File: config.mk
export PLATFORM = ihp-sg13g2
export DESIGN_NAME = seq_subtractor_16b
export DESIGN_NICKNAME = d
export VERILOG_FILES = /design/src/rtl/seq_subtractor_16b.sv
export SDC_FILE = /design/constraint.sdc
export NUM_CORES = 1
export LEC_CHECK = 0
export BUFFER_PORTS_ARGS = -buffer_cell sg13g2_buf_2
export CAP_MARGIN = 20
export CORE_UTILIZATION = 43
export DETAILED_ROUTE_END_ITERATION = 10
export PLACE_DENSITY_LB_ADDON = 0.1
export SYNTH_ARGS = -nofsm -noshare
export SYNTH_HDL_FRONTEND = slang
export SYNTH_SLANG_ARGS = --single-unit
File: constraint.sdc
create_clock -name clock -period 1.35 [get_ports clock]
set_input_delay 0 -clock clock [delete_from_list [all_inputs] [get_ports clock]]
set_output_delay 0 -clock clock [all_outputs]
set_load 0.05 [all_outputs]
File: src/rtl/seq_subtractor_16b.sv
// Nibble-serial 16-bit subtractor: diff = in1 - in2 - b_in over four cycles, start/done handshake.
// Optional macro SEQ_SUB_SAT_EN saturates diff on signed overflow.
module seq_subtractor_16b #(
    parameter int unsigned NIB_W = 4
) (
    input  logic        clock,
    input  logic        reset,
    input  logic        start,
    input  logic [15:0] in1,
    input  logic [15:0] in2,
    input  logic        b_in,
    output logic        busy,
    output logic        done,
    output logic [15:0] diff,
    output logic        b_out,
    output logic        overflow
);

    localparam int unsigned DataW   = 16;
    localparam int unsigned NumNib  = DataW / NIB_W;
    localparam logic [1:0]  LastNib = 2'(NumNib - 1);

    typedef enum logic [1:0] {StIdle, StRun, StDone} state_e;

    state_e            state_q, state_d;
    logic [DataW-1:0]  a_q, a_d;
    logic [DataW-1:0]  b_q, b_d;
    logic [1:0]        k_q, k_d;
    logic              borrow_q, borrow_d;
    logic [DataW-1:0]  diff_q, diff_d;
    logic              b_out_q, b_out_d;
    logic              ovf_q, ovf_d;

    logic [NIB_W-1:0]  a_nib;
    logic [NIB_W-1:0]  b_nib;
    logic [NIB_W:0]    nib_sum;
    logic              ovf_calc;

    always_ff @(posedge clock or posedge reset) begin
        if (reset) begin
            state_q  <= StIdle;
            a_q      <= '0;
            b_q      <= '0;
            k_q      <= '0;
            borrow_q <= 1'b0;
            diff_q   <= '0;
            b_out_q  <= 1'b0;
            ovf_q    <= 1'b0;
        end else begin
            state_q  <= state_d;
            a_q      <= a_d;
            b_q      <= b_d;
            k_q      <= k_d;
            borrow_q <= borrow_d;
            diff_q   <= diff_d;
            b_out_q  <= b_out_d;
            ovf_q    <= ovf_d;
        end
    end

    // Subtraction as addition: a + ~b + ~borrow, next borrow is the inverted carry.
    always_comb begin
        a_nib   = a_q[k_q*NIB_W +: NIB_W];
        b_nib   = b_q[k_q*NIB_W +: NIB_W];
        nib_sum = {1'b0, a_nib} + {1'b0, ~b_nib} + {{NIB_W{1'b0}}, ~borrow_q};
        ovf_calc = (a_q[DataW-1] != b_q[DataW-1]) && (nib_sum[NIB_W-1] != a_q[DataW-1]);
    end

    always_comb begin
        state_d  = state_q;
        a_d      = a_q;
        b_d      = b_q;
        k_d      = k_q;
        borrow_d = borrow_q;
        diff_d   = diff_q;
        b_out_d  = b_out_q;
        ovf_d    = ovf_q;

        unique case (state_q)
            StIdle, StDone: begin
                if (start) begin
                    a_d      = in1;
                    b_d      = in2;
                    borrow_d = b_in;
                    k_d      = '0;
                    state_d  = StRun;
                end else begin
                    state_d  = StIdle;
                end
            end
            StRun: begin
                diff_d[k_q*NIB_W +: NIB_W] = nib_sum[NIB_W-1:0];
                borrow_d = ~nib_sum[NIB_W];
                k_d      = k_q + 2'd1;
                if (k_q == LastNib) begin
                    b_out_d = ~nib_sum[NIB_W];
                    ovf_d   = ovf_calc;
`ifdef SEQ_SUB_SAT_EN
                    // Clamp toward the minuend's sign; flags still describe the wrapped result.
                    if (ovf_calc) begin
                        diff_d = a_q[DataW-1] ? 16'h8000 : 16'h7FFF;
                    end
`endif
                    state_d = StDone;
                end
            end
            default: state_d = StIdle;
        endcase
    end

    assign busy     = (state_q == StRun);
    assign done     = (state_q == StDone);
    assign diff     = diff_q;
    assign b_out    = b_out_q;
    assign overflow = ovf_q;

endmodule

### Yosys cells after proc, flatten, opt, wreduce, memory -nomap -nowiden

Cells that the tools add are included.

| word-level totals | value |
|---|---|
| bits in registers | 55 |
| input bits | 36 |
| output and inout bits | 20 |

| operators by class | value |
|---|---|
| add/subtract/negate cells | 4 |
| equal/unequal tests | 7 |
| shifts and indexed selects | 4 |
| multiplexer cells | 8 |
| bitwise logic cells | 3 |
| reductions and logical operators | 7 |

Operators with widths:

| cell | number |
|---|---|
| 4-bit negation with 34-bit output | 1 |
| 4-bit by 34-bit variable shift with 16-bit output (first input constant) | 1 |
| 4-bit by 34-bit variable part select with 16-bit output | 1 |
| 16-bit by 5-bit variable part select with 4-bit output | 2 |
| 16-bit bitwise mux | 1 |
| 2-bit case mux with 2 select lines | 2 |
| 2-bit AND reduction | 3 |
| 4-bit by 4-bit adder with 5-bit output | 1 |
| 5-bit by 1-bit adder with 5-bit output | 1 |
| 2-bit == test (second input constant) | 2 |
| 2-bit two-way mux | 2 |
| 4-bit inverter | 1 |
| 2-bit by 1-bit adder with 2-bit output (second input constant) | 1 |
| 2-bit by 1-bit == test with 1-bit output (second input constant) | 1 |
| 2-bit zero test | 1 |
| 1-bit two-way mux | 2 |
| 1-bit inequality test | 2 |
| 2-bit by 1-bit inequality test with 1-bit output (second input constant) | 1 |
| 2-bit inequality test (second input constant) | 1 |
| 1-bit inverter | 2 |
| 1-bit case mux with 2 select lines | 1 |
| 2-bit nonzero test | 1 |
| 2-bit OR reduction | 1 |
| 1-bit logical AND | 1 |

### Depth between registers and ports, before layout

Gate-level depths: netlist of run 1.

| depth | value |
|---|---|
| depth after elaboration | 6 |
| gate-level depth with buffers | 8 |

### Worst setup path before layout of run 1

OpenSTA, ideal clock, no wires.

| timing path | value |
|---|---|
| kind | register to register |
| from | reg state_q[0] |
| to | reg ovf_q (netlist: overflow) |
| setup time | 0.123 ns |
| arrival time | 1.209 ns |
| setup slack | 0.018 ns |
| stages on the path, launching flop included | 8 |
| path buffers | 0 |
| cell sequence | dfrbpq_1 nand2b_1 inv_1 nand2_1 nor2_1 nand3b_1 a21o_1 nand3_1 |

| between the ends | value |
|---|---|
| word-level cells in the longest chain between the ends | 2 |

Ends and longest elaborated chain:

| item | RTL line | RTL |
|---|---|---|
| from (decl) | 25 | `state_e state_q, state_d;` |
| from (signal assigned) | 41 | `state_q <= StIdle;` |
| from (signal assigned) | 50 | `state_q <= state_d;` |
| 2-bit by 1-bit == test with 1-bit output | n/a |  |
| net busy | 12 | `output logic busy,` |
| 2-bit AND reduction (no source line) | n/a |  |
| to (signal assigned) | 57 | `ovf_q <= ovf_d;` |
| to (decl) | 32 | `logic ovf_q, ovf_d;` |

The timed path passes the listed nets, and every way through them passes these cells.
A chain may end at the register's enable or synchronous reset.

### Worst setup path after layout of run 1

| timing path | value |
|---|---|
| from | reg k_q[0] |
| to | reg diff_q[7] (netlist: diff[7]) |

| between the ends | value |
|---|---|
| word-level cells in the longest chain between the ends | 6 |
| elaborated cells between the ends (all ways) | 9 |
| classes of those cells | 3 x add/sub; 4 x shift; 1 x mux; 1 x bitwise |

Ends and longest elaborated chain:

| item | RTL line | RTL |
|---|---|---|
| from (decl) | 28 | `logic [1:0] k_q, k_d;` |
| from (signal assigned) | 53 | `k_q <= k_d;` |
| 16-bit by 5-bit variable part select with 4-bit output | 64 | `b_nib = b_q[k_q*NIB_W +: NIB_W];` |
| 4-bit inverter | 65 | `nib_sum = {1'b0, a_nib} + {1'b0, ~b_nib} + {{NIB_W{1'b0}}, ~borrow_q};` |
| 4-bit by 4-bit adder with 5-bit output | 65 |  |
| 5-bit by 1-bit adder with 5-bit output | 65 |  |
| 4-bit by 34-bit variable part select with 16-bit output | 92 | `diff_d[k_q*NIB_W +: NIB_W] = nib_sum[NIB_W-1:0];` |
| 16-bit bitwise mux (*) | 92 |  |
| to (signal assigned) | 55 | `diff_q <= diff_d;` |
| to (decl) | 30 | `logic [DataW-1:0] diff_q, diff_d;` |

Mark *: on every way between the ends. The rest lies on a longest branch, timed or not.

==> summary.md, run 1 <==
| Metric | Value |
|---|---|
| CTS tree | built |
| Diode count | 0 |
| Worst Path Max Fanout | 6 |
| Vias per inst | 5.68 |
| RSZ-0062 raised after global routing | yes |
| Core area | a little over 10000 sq um |
| CTS sink count | 55 |
| Die area | around 19000 sq um |
| CTS Buf Count | 9 |
| Avg Synthesized Cell Area | about 26 sq um |
| Drt pass-1 iters | 4 |
| Initial antenna violation count | 0 |
| Final worst-path cycle share | 104% |
| Max-cap check violation count | 0 |
| Area growth from synthesis to layout | 30.5% |
| HP Class | in2reg |
| Htree depth | 3 |
| Vias in the first global route | slightly below 2000 |
| Commonest cells after routing, fill and taps aside | 60 x buf_2, 54 x dfrbpq_1, 49 x mux2_1 |
| FF-to-FF End | diff[7] |
| Via count | about 1700 |
| Count of mapped cells out of synthesis | 180 |
| I/O Buffers | 55 |
| # DRC | 0 |
| Worst path cell trace | buf_8 -> mux4_1 -> xor2_1 -> nor3_1 -> a221oi_1 -> and2_2 -> mux2_1 |
| Routability cong. | just over 0.5 |
| Fillers | about 500 |
| Status | finished with violations |
| Flop-to-flop setup slack | -0.06 ns |
| Critical path's slowest cell | mux4_1 |
| Final instance area | around 6000 sq um |
| Max incr delay on CP | ~0.25 ns |
| Nets | 342 |
| HPWL Detailed | about 6.4 mm |
| Flops & latches, synth | 55 |
| CTS Root Buffer Type | buf_4 |
| GRT Total Usage | under 10% |
| Starting Density | roughly 46% |
| Fin worst setup slack | -0.0556 ns |
| Total Negative Setup Slacks | -0.220 ns |
| Min Tclk post-route | around 1.4 ns |
| Final Hold Viols | 0 |
| Number of well taps | 0 |
| Synthesized cell area | between 4000 and 5000 sq um |
| RR Startpoint | k_q[0] |
| Total wire length | slightly above 8 mm |
| Relative slew margins | between 80% and 90% |
| Worst setup EP type | flip-flop |
| Row count | 26 |
| Reg clk slew, reported paths | about 0.05 ns |
| Actual slew at the worst max-slew pin | approximately 0.37 ns |
| I/O pin count | 56 |
| Wire length per cell | approximately 26 um |
| ANT nets after route | 0 |
| Starting DRT DRC Count | 62 |
| Sequential share of the synthesized area | between 50% and 60% |
| Hold path startpoint | b_in |
| Pins over their fanout limit | 0 |
| Worst setup path category | reg2reg |
| Warnings, synthesis | 1 |
| Die width | between 100 and 150 um |
| Worst EP required | 1.46 ns |
| Final Setup Violations | 6 |
| Max Clock Skew | roughly 0.0042 ns |
| Share of cells above drive strength 1 | approximately a quarter |
| Unique cell type count in the Yosys netlist | 24 |
| First-pass GRT wire length | 13.1 mm |
| Max Fclk | 711 MHz |
| Crit path DAT | between 1.5 and 2 ns |
| Startpoint Class | flip-flop |
| Largest net degree at the start of global routing | 9 |
| Total gr overflow | 0 |
| Worst skew pair latency | 0.23 ns |
| Chip Height | around 140 um |
| Failing checks | setup timing |
| Most common cell after layout, fill and taps aside | buf_2 |
| Syn Nets | approximately 220 |
| Number of cell instances on the worst register-to-register path | 7 |
| Final Max Tran Viols | 0 |
| Critical Path Start | k_q[0] |
| Clock buffer depth | 2 |
| Area after DPL | approximately 5300 sq um |
| Worst setup path end | diff[7] |
==> routing by layer <==
| layer | GRT usage, % | wire, um |
|---|---|---|
| Metal2 | 16.0 | 4440 |
| Metal3 | 9.34 | 3510 |
| Metal4 | 0 | 98 |
| Metal5 | 0 | 0 |
==> repair_timing <==
| item | CTS | global route |
|---|---|---|
| hold buffers | 32 | 0 |
| pin swaps | 6 | 4 |
| setup buffers | 0 | 2 |
| endpoints found under the hold margin | 32 | 0 |
| resized for setup | 4 | 2 |
| endpoints found under the setup margin | 10 | 15 |
==> final cells by class <==
cell class                      count  area (sq um)  area share [%]
Sequential cell                    55          2700            44.9
Multi-Input combinational cell    110          1730            28.8
Timing Repair Buffer              122          1400            23.3
Clock buffer                        9           131            2.18
Inverter                            8          43.5           0.725
Clock inverter                      1          5.44          0.0907
==> through the flow <==
step                utilization (%)  hold WS (ns)  setup slack (ns)  cells
finish                         59.5        0.0439           -0.0556    305
global route                   59.5        0.0507            -0.119    305
CTS                            59.3        0.0328           -0.0420    303
detailed placement             52.5         0.189           -0.0833    261
global placement               52.5         0.189           -0.0269    261
floorplan                         -         0.129            0.0181    180
==> flip-flops by register name (all words and copies together) (netlist names) <==
| name | count |
|---|---|
| b_out | 1 |
| b_q | 16 |
| diff | 16 |
| borrow_q | 1 |
| k_q | 2 |
| state_q | 2 |
| overflow | 1 |
| a_q | 16 |
==> synth_stat cells <==
cell | number | share of area (%)
a21o_1 | 3 | 0.83
a21oi_1 | 2 | 0.39
a221oi_1 | 2 | 0.63
a22oi_1 | 1 | 0.24
and2_2 | 1 | 0.24
buf_1 | 4 | 0.63
buf_16 | 2 | 2.0
buf_8 | 1 | 0.51
dfrbpq_1 | 55 | 59
inv_1 | 8 | 0.95
mux2_1 | 49 | 19
mux4_1 | 8 | 6.6
nand2_1 | 2 | 0.32
nand2b_1 | 6 | 1.2
nand3_1 | 1 | 0.20
nand3b_1 | 1 | 0.28
nand4_1 | 1 | 0.24
nor2_1 | 5 | 0.79
nor2b_1 | 9 | 1.8
nor3_1 | 5 | 0.99
o21ai_1 | 6 | 1.2
or2_1 | 3 | 0.59
xnor2_1 | 4 | 1.3
xor2_1 | 1 | 0.32
==> kinds of logic (layout without fill, tap and decap cells) <==
family,after synthesis,after routing,synth area share (%)
buf+inv,15,140,4.06
compound gates,14,14,3.27
xor+xnor,5,5,1.58
simple gates,34,34,6.59
mux,57,57,25.9
flops,55,55,58.6
==> worst max-delay path, delay by kind of cell (launching register included) <==
family | cells | cell delay [ns]
AO/OA/AOI/OAI | 1 | 0.22
buffers and inverters | 1 | 0.10
XOR/XNOR | 1 | 0.17
multiplexers | 2 | 0.34
AND/OR/NAND/NOR | 2 | 0.25
flip-flops | 1 | 0.21
==> worst min path at each step <==
stage	to	slack, ns	cells after the start
after floorplan	a_q[11]	0.13	1
after global placement	b_q[2]	0.19	2
after detailed placement	b_q[4]	0.19	2
after CTS	borrow_q	0.03	4
after global routing	borrow_q	0.05	4
final	borrow_q	0.04	4
Power of run 1 is not shown: default switching activity piles up to over one toggle a cycle in this logic, so the estimate is an artifact.
==> inputs of run 2 (changes only) <==
Settings changed: BUFFER_PORTS_ARGS -buffer_cell sg13g2_buf_2 to -buffer_cell sg13g2_buf_4, REMOVE_ABC_BUFFERS set to 1.
==> summary.md, run 2 (synthesis gave the netlist of run 1 again) <==
| Metric | Value |
|---|---|
| Crit path DAT | roughly 1.5 ns |
| Nets | roughly 350 |
| Htree depth | 3 |
| Routability cong. | approximately 0.5 |
| Via count | approximately 1800 |
| RSZ-0062 raised after global routing | yes |
| Actual slew at the worst max-slew pin | between 0.2 and 0.3 ns |
| Metal3 wire len | 3.39 mm |
| Max Clock Skew | 0.00582 ns |
| Wl on Metal2 | around 4.7 mm |
| Most common cell after layout, fill and taps aside | buf_4 |
| Routed wl Metal4 | between 100 and 150 um |
| Die width | 138 um |
| HP Class | in2async |
| Worst Path Max Fanout | 3 |
| Worst skew pair latency | 0.23 ns |
| Share of cells above drive strength 1 | around a quarter |
| Critical Path Start | k_q[0] |
| CTS sink count | between 50 and 60 |
| Worst setup EP type | flip-flop |
| Min Hold Slack | 0.0310 ns |
| Diode count | 0 |
| CTS Buf Count | 9 |
| Pins over their fanout limit | 0 |
| First-pass GRT wire length | 12.9 mm |
| Fillers | just under 500 |
| # DRC | 0 |
| Relative slew margins | between 80% and 90% |
| Max Fclk | about 700 MHz |
| Reg clk slew, reported paths | 0.05 ns |
| Drt pass-1 iters | 4 |
| Number of well taps | 0 |
| Failing checks | setup timing |
| Starting Density | 45.6% |
| ANT nets after route | 0 |
| I/O pin count | 56 |
| Total Negative Setup Slacks | -0.533 ns |
| Total wire length | 8.19 mm |
| Vias in the first global route | 1970 |
| Total gr overflow | 0 |
| Core area | 10100 sq um |
| Status | finished with violations |
| Chip Height | between 100 and 150 um |
| CTS tree | built |
| Commonest cells after routing, fill and taps aside | 64 x buf_4, 54 x dfrbpq_1, 49 x mux2_1 |
| Final Max Tran Viols | 0 |
| Final worst-path cycle share | 106% |
| Worst EP required | approximately 1.5 ns |
| Largest net degree at the start of global routing | 9 |
| Wire length per cell | 26.3 um |
| Fin worst setup slack | -0.0804 ns |
| Final Setup Violations | 11 |
| Pre-CTS WS | -0.0782 ns |
| RR Startpoint | k_q[0] |
| Vias per inst | between 5 and 6 |
| Die area | 19200 sq um |
| Worst setup path category | reg2reg |
| Startpoint Class | flip-flop |
| Clock buffer depth | 2 |
| Max-cap check violation count | 0 |
| GRT Total Usage | slightly above 6% |
| I/O Buffers | 55 |
| Initial antenna violation count | 0 |
| Starting DRT DRC Count | 93 |
| Final Hold Viols | 0 |
| Area growth from synthesis to layout | 36.4% |
| HPWL Detailed | ~6.4 mm |
| Row count | 26 |
| Min Tclk post-route | about 1.4 ns |
| CTS Root Buffer Type | buf_4 |
==> run 2: changes by cell type in the layout (fill, tap and decap cells not counted) <==
cell	before	now
buf_2	60	8
buf_4	9	64
buf_1	23	32
nor2b_1	8	9
buf_8	7	2
nor2b_2	1	0
==> run 2: stage by stage <==
stage                     utilization (%)  std cells  instance area (sq um)
after floorplan                         -        173                   4460
after global placement               55.0        263                   5560
after detailed placement             55.0        263                   5560
after CTS                            61.7        307                   6230
after global routing                 62.1        312                   6270
final                                62.1        312                   6270
==> run 2: layer usage <==
layer	vias up	part of all wire (%)	global-route usage (%)
Metal1	962	-	-
Metal2	790	57	16.0
Metal3	21	41	9.12
Metal4	0	1.3	0
Metal5	-	0	0
==> run 2: timing repair <==
item	in CTS	in global routing
endpoints found under the setup margin	12	15
gates cloned	0	0
pin swaps	6	6
setup buffers	3	5
hold buffers	32	0
endpoints found under the hold margin	32	0
gates resized for setup	1	1
==> run 2: final timing paths <==
path,endpoint,slack (ns),cells past startpoint
hold / removal,a_q[9],0.03,2
setup / recovery,overflow,-0.08,9
max in group asynchronous,a_q[12],0.84,4
setup reg to reg,overflow,-0.08,9
min in group clock,borrow_q,0.06,4
hold reg to reg,b_q[14],0.32,1
==> run 2: cell type report <==
| type | instances | area [sq um] | area share, % |
|---|---|---|---|
| inverter | 8 | 43.5 | 0.694 |
| sequential | 55 | 2700 | 43.0 |
| timing repair buffer | 129 | 1670 | 26.7 |
| clock inverter | 1 | 5.44 | 0.0868 |
| clock buffer | 9 | 131 | 2.08 |
| multi-input combinational | 110 | 1730 | 27.5 |
==> run 2: worst max-delay path: stages, from the launching register on <==
cell and delay [ns]:
dfrbpq_2 0.21, buf_8 0.08, mux4_1 0.24, nand2b_1 0.11, buf_1 0.08, a221oi_1 0.21, o21ai_1 0.12, buf_1 0.09
a21o_1 0.12, nand3_1 0.04
Power of run 2 is left out for the same reason.
==> inputs of run 3 (changes only) <==
Settings changed: ABC_AREA set to 1.
==> summary.md, run 3 <==
| Metric | Value |
|---|---|
| Count of mapped cells out of synthesis | about 240 |
| Most common cell after layout, fill and taps aside | buf_4 |
| Total Negative Setup Slacks | -0.00970 ns |
| Post-synth top cells | 55 x dfrbpq_1, 34 x nor2_1, 27 x nand2_1, 25 x mux2_1, 22 x a21oi_1 |
| Final worst-path cycle share | 101% |
| Max incr delay on CP | 0.26 ns |
| Worst skew pair latency | ~0.24 ns |
| Die area | 19000 sq um |
| Row count | 26 |
| Startpoint Class | flip-flop |
| Worst setup path category | reg2reg |
| Worst setup EP type | flip-flop |
| CTS sink count | 55 |
| Top-area cell type share of the netlist area | between 50% and 60% |
| Fin util | between 60% and 70% |
| Total gr overflow | 0 |
| Avg Synthesized Cell Area | around 19 sq um |
| Worst Path Max Fanout | 7 |
| Top-count cell post-synth | dfrbpq_1 |
| Clock buffer depth | 2 |
| Htree depth | 3 |
| Synth top area cells | dfrbpq_1 59%, mux2_1 10%, nor2_1 5.4%, a21oi_1 4.4%, nand2_1 4.3% |
| Top cell by count, worst path | nand2_2 |
| Failing checks | setup timing |
| Pins over their fanout limit | 0 |
| Worst EP required | between 1 and 1.5 ns |
| HP Class | in2reg |
| Commonest cells after routing, fill and taps aside | 65 x buf_4, 53 x dfrbpq_1, 36 x buf_1 |
| ANT nets after route | 0 |
| Final Setup Violations | 1 |
| Final Max Tran Viols | 0 |
| Sequential share of the synthesized area | 59.4% |
| Min Tclk post-route | 1.36 ns |
| Ys flop type | dfrbpq_1 |
| Crit path DAT | approximately 1.5 ns |
| Actual slew at the worst max-slew pin | about 0.22 ns |
| Critical path's slowest cell | dfrbpq_2 |
| Die width | 138 um |
| Core area | about 10000 sq um |
| Status | finished with violations |
| Warnings, synthesis | 1 |
| # DRC | 0 |
| CTS tree | built |
| Via count | 1990 |
| Starting DRT DRC Count | around 120 |
| Number of well taps | 0 |
| Fin worst setup slack | -0.00970 ns |
| Total wire length | ~8.2 mm |
| Nets | a little over 400 |
| Max-cap check violation count | 0 |
| Chip Height | about 140 um |
| CP top delay family | simple AND/OR/NAND/NOR gates |
| Reg clk slew, reported paths | roughly 0.05 ns |
| Synthesized cell area | 4540 sq um |
| Initial antenna violation count | 0 |
| GRT Total Usage | roughly 6% |
| Pre-CTS WS | -0.0614 ns |
| Wire length per cell | between 20 and 25 um |
| Area growth from synthesis to layout | 40.4% |
| Placed Instances | approximately 320 |
| WP buf/inv | 0 |
| Max Clock Skew | around 0.0050 ns |
| Final Hold Viols | 0 |
| Largest net degree at the start of global routing | 9 |
| Relative slew margins | between 90% and 100% |
| Starting Density | ~45% |
| Drt pass-1 iters | 4 |
| Non-filler cells, final | 374 |
| Leading area contributor after synthesis | dfrbpq_1 |
| Share of cells above drive strength 1 | between 20% and 30% |
| I/O pin count | 56 |
| Unique cell type count in the Yosys netlist | 22 |
| I/O Buffers | 55 |
| CTS Root Buffer Type | buf_4 |
| CTS Buf Count | 9 |
| Routability cong. | between 0.4 and 0.5 |
| Flops & latches, synth | 55 |
| Vias per inst | around 5.3 |
| HPWL Detailed | about 6.1 mm |
| Max Fclk | 735 MHz |
| Diode count | 0 |
| Vias in the first global route | 2197 |
| RSZ-0062 raised after global routing | yes |
| First-pass GRT wire length | ~13 mm |
| Worst path cell trace | nand2_2 -> o21ai_1 -> nor2_1 -> xnor2_1 -> nand2_1 -> nand2_2 -> nand2_2 -> nand3_1 -> nand3_1 -> nand2_2 -> a21oi_2 |
run 3: cell count changes after synthesis, sizes merged, moves of 7 or more:
cell	before	now
mux4	8	0
a21oi	2	23
nand2	2	33
inv	8	19
o21ai	6	13
nor2	5	38
mux2	49	25
run 3: worst paths after layout:
path,startpoint,to,slack (ns),depth (start not counted)
worst min-delay path,start,b_q[10],0.14,3
worst max register to register,k_q[0],overflow,-0.01,11
worst max-delay path,k_q[0],overflow,-0.01,11
max in group asynchronous,reset,diff[8],0.80,4
worst min register to register,a_q[13],a_q[13],0.30,2
min in group asynchronous,reset,a_q[3],0.24,3
run 3: per-stage QoR:
stage	cell area (sq um)	hold slack, ns
2_1_floorplan	4430	0.114
3_3_place_gp	5500	0.178
3_5_place_dp	5500	0.181
4_1_cts	6190	0.141
5_1_grt	6370	0.146
6_report	6370	0.135
run 3: final cells by class:
type | instances | area, sq um
Fill cell | 507 | 3680
Clock inverter | 1 | 5.44
Inverter | 19 | 118
Sequential cell | 55 | 2700
Clock buffer | 9 | 131
Timing Repair Buffer | 132 | 1720
Multi-Input combinational cell | 158 | 1690
run 3: worst min-delay path, delay by kind of cell:
kind,cells,cell delay [ns]
buffers and inverters,1,0.06
muxes,1,0.16
and+or+nand+nor,1,0.12
run 3: timing repair:
| item | CTS | global route |
|---|---|---|
| setup buffers | 0 | 10 |
| setup endpoints to repair | 11 | 15 |
| hold endpoints to repair | 33 | 0 |
| gates resized for setup | 3 | 21 |
| pin swaps | 0 | 16 |
| hold buffers | 33 | 0 |
run 3: metal layers:
layer,track usage [%],wire length (um)
Metal2,14.3,4270
Metal5,0,0
Metal3,10.2,3740
Metal4,0.0731,171
run 3: cell families (layout without fill, tap and decap cells):
family / Yosys count / in the layout / synth area share (%)
DFF: 55 / 55 / 59.4
buffers and inverters: 26 / 161 / 4.88
muxes: 25 / 25 / 10.0
and+or+nand+nor: 84 / 84 / 14.8
AOI/OAI and AO/OA: 43 / 43 / 8.99
xor gates and xnor gates: 6 / 6 / 1.92
Power of run 3 is left out for the same reason.
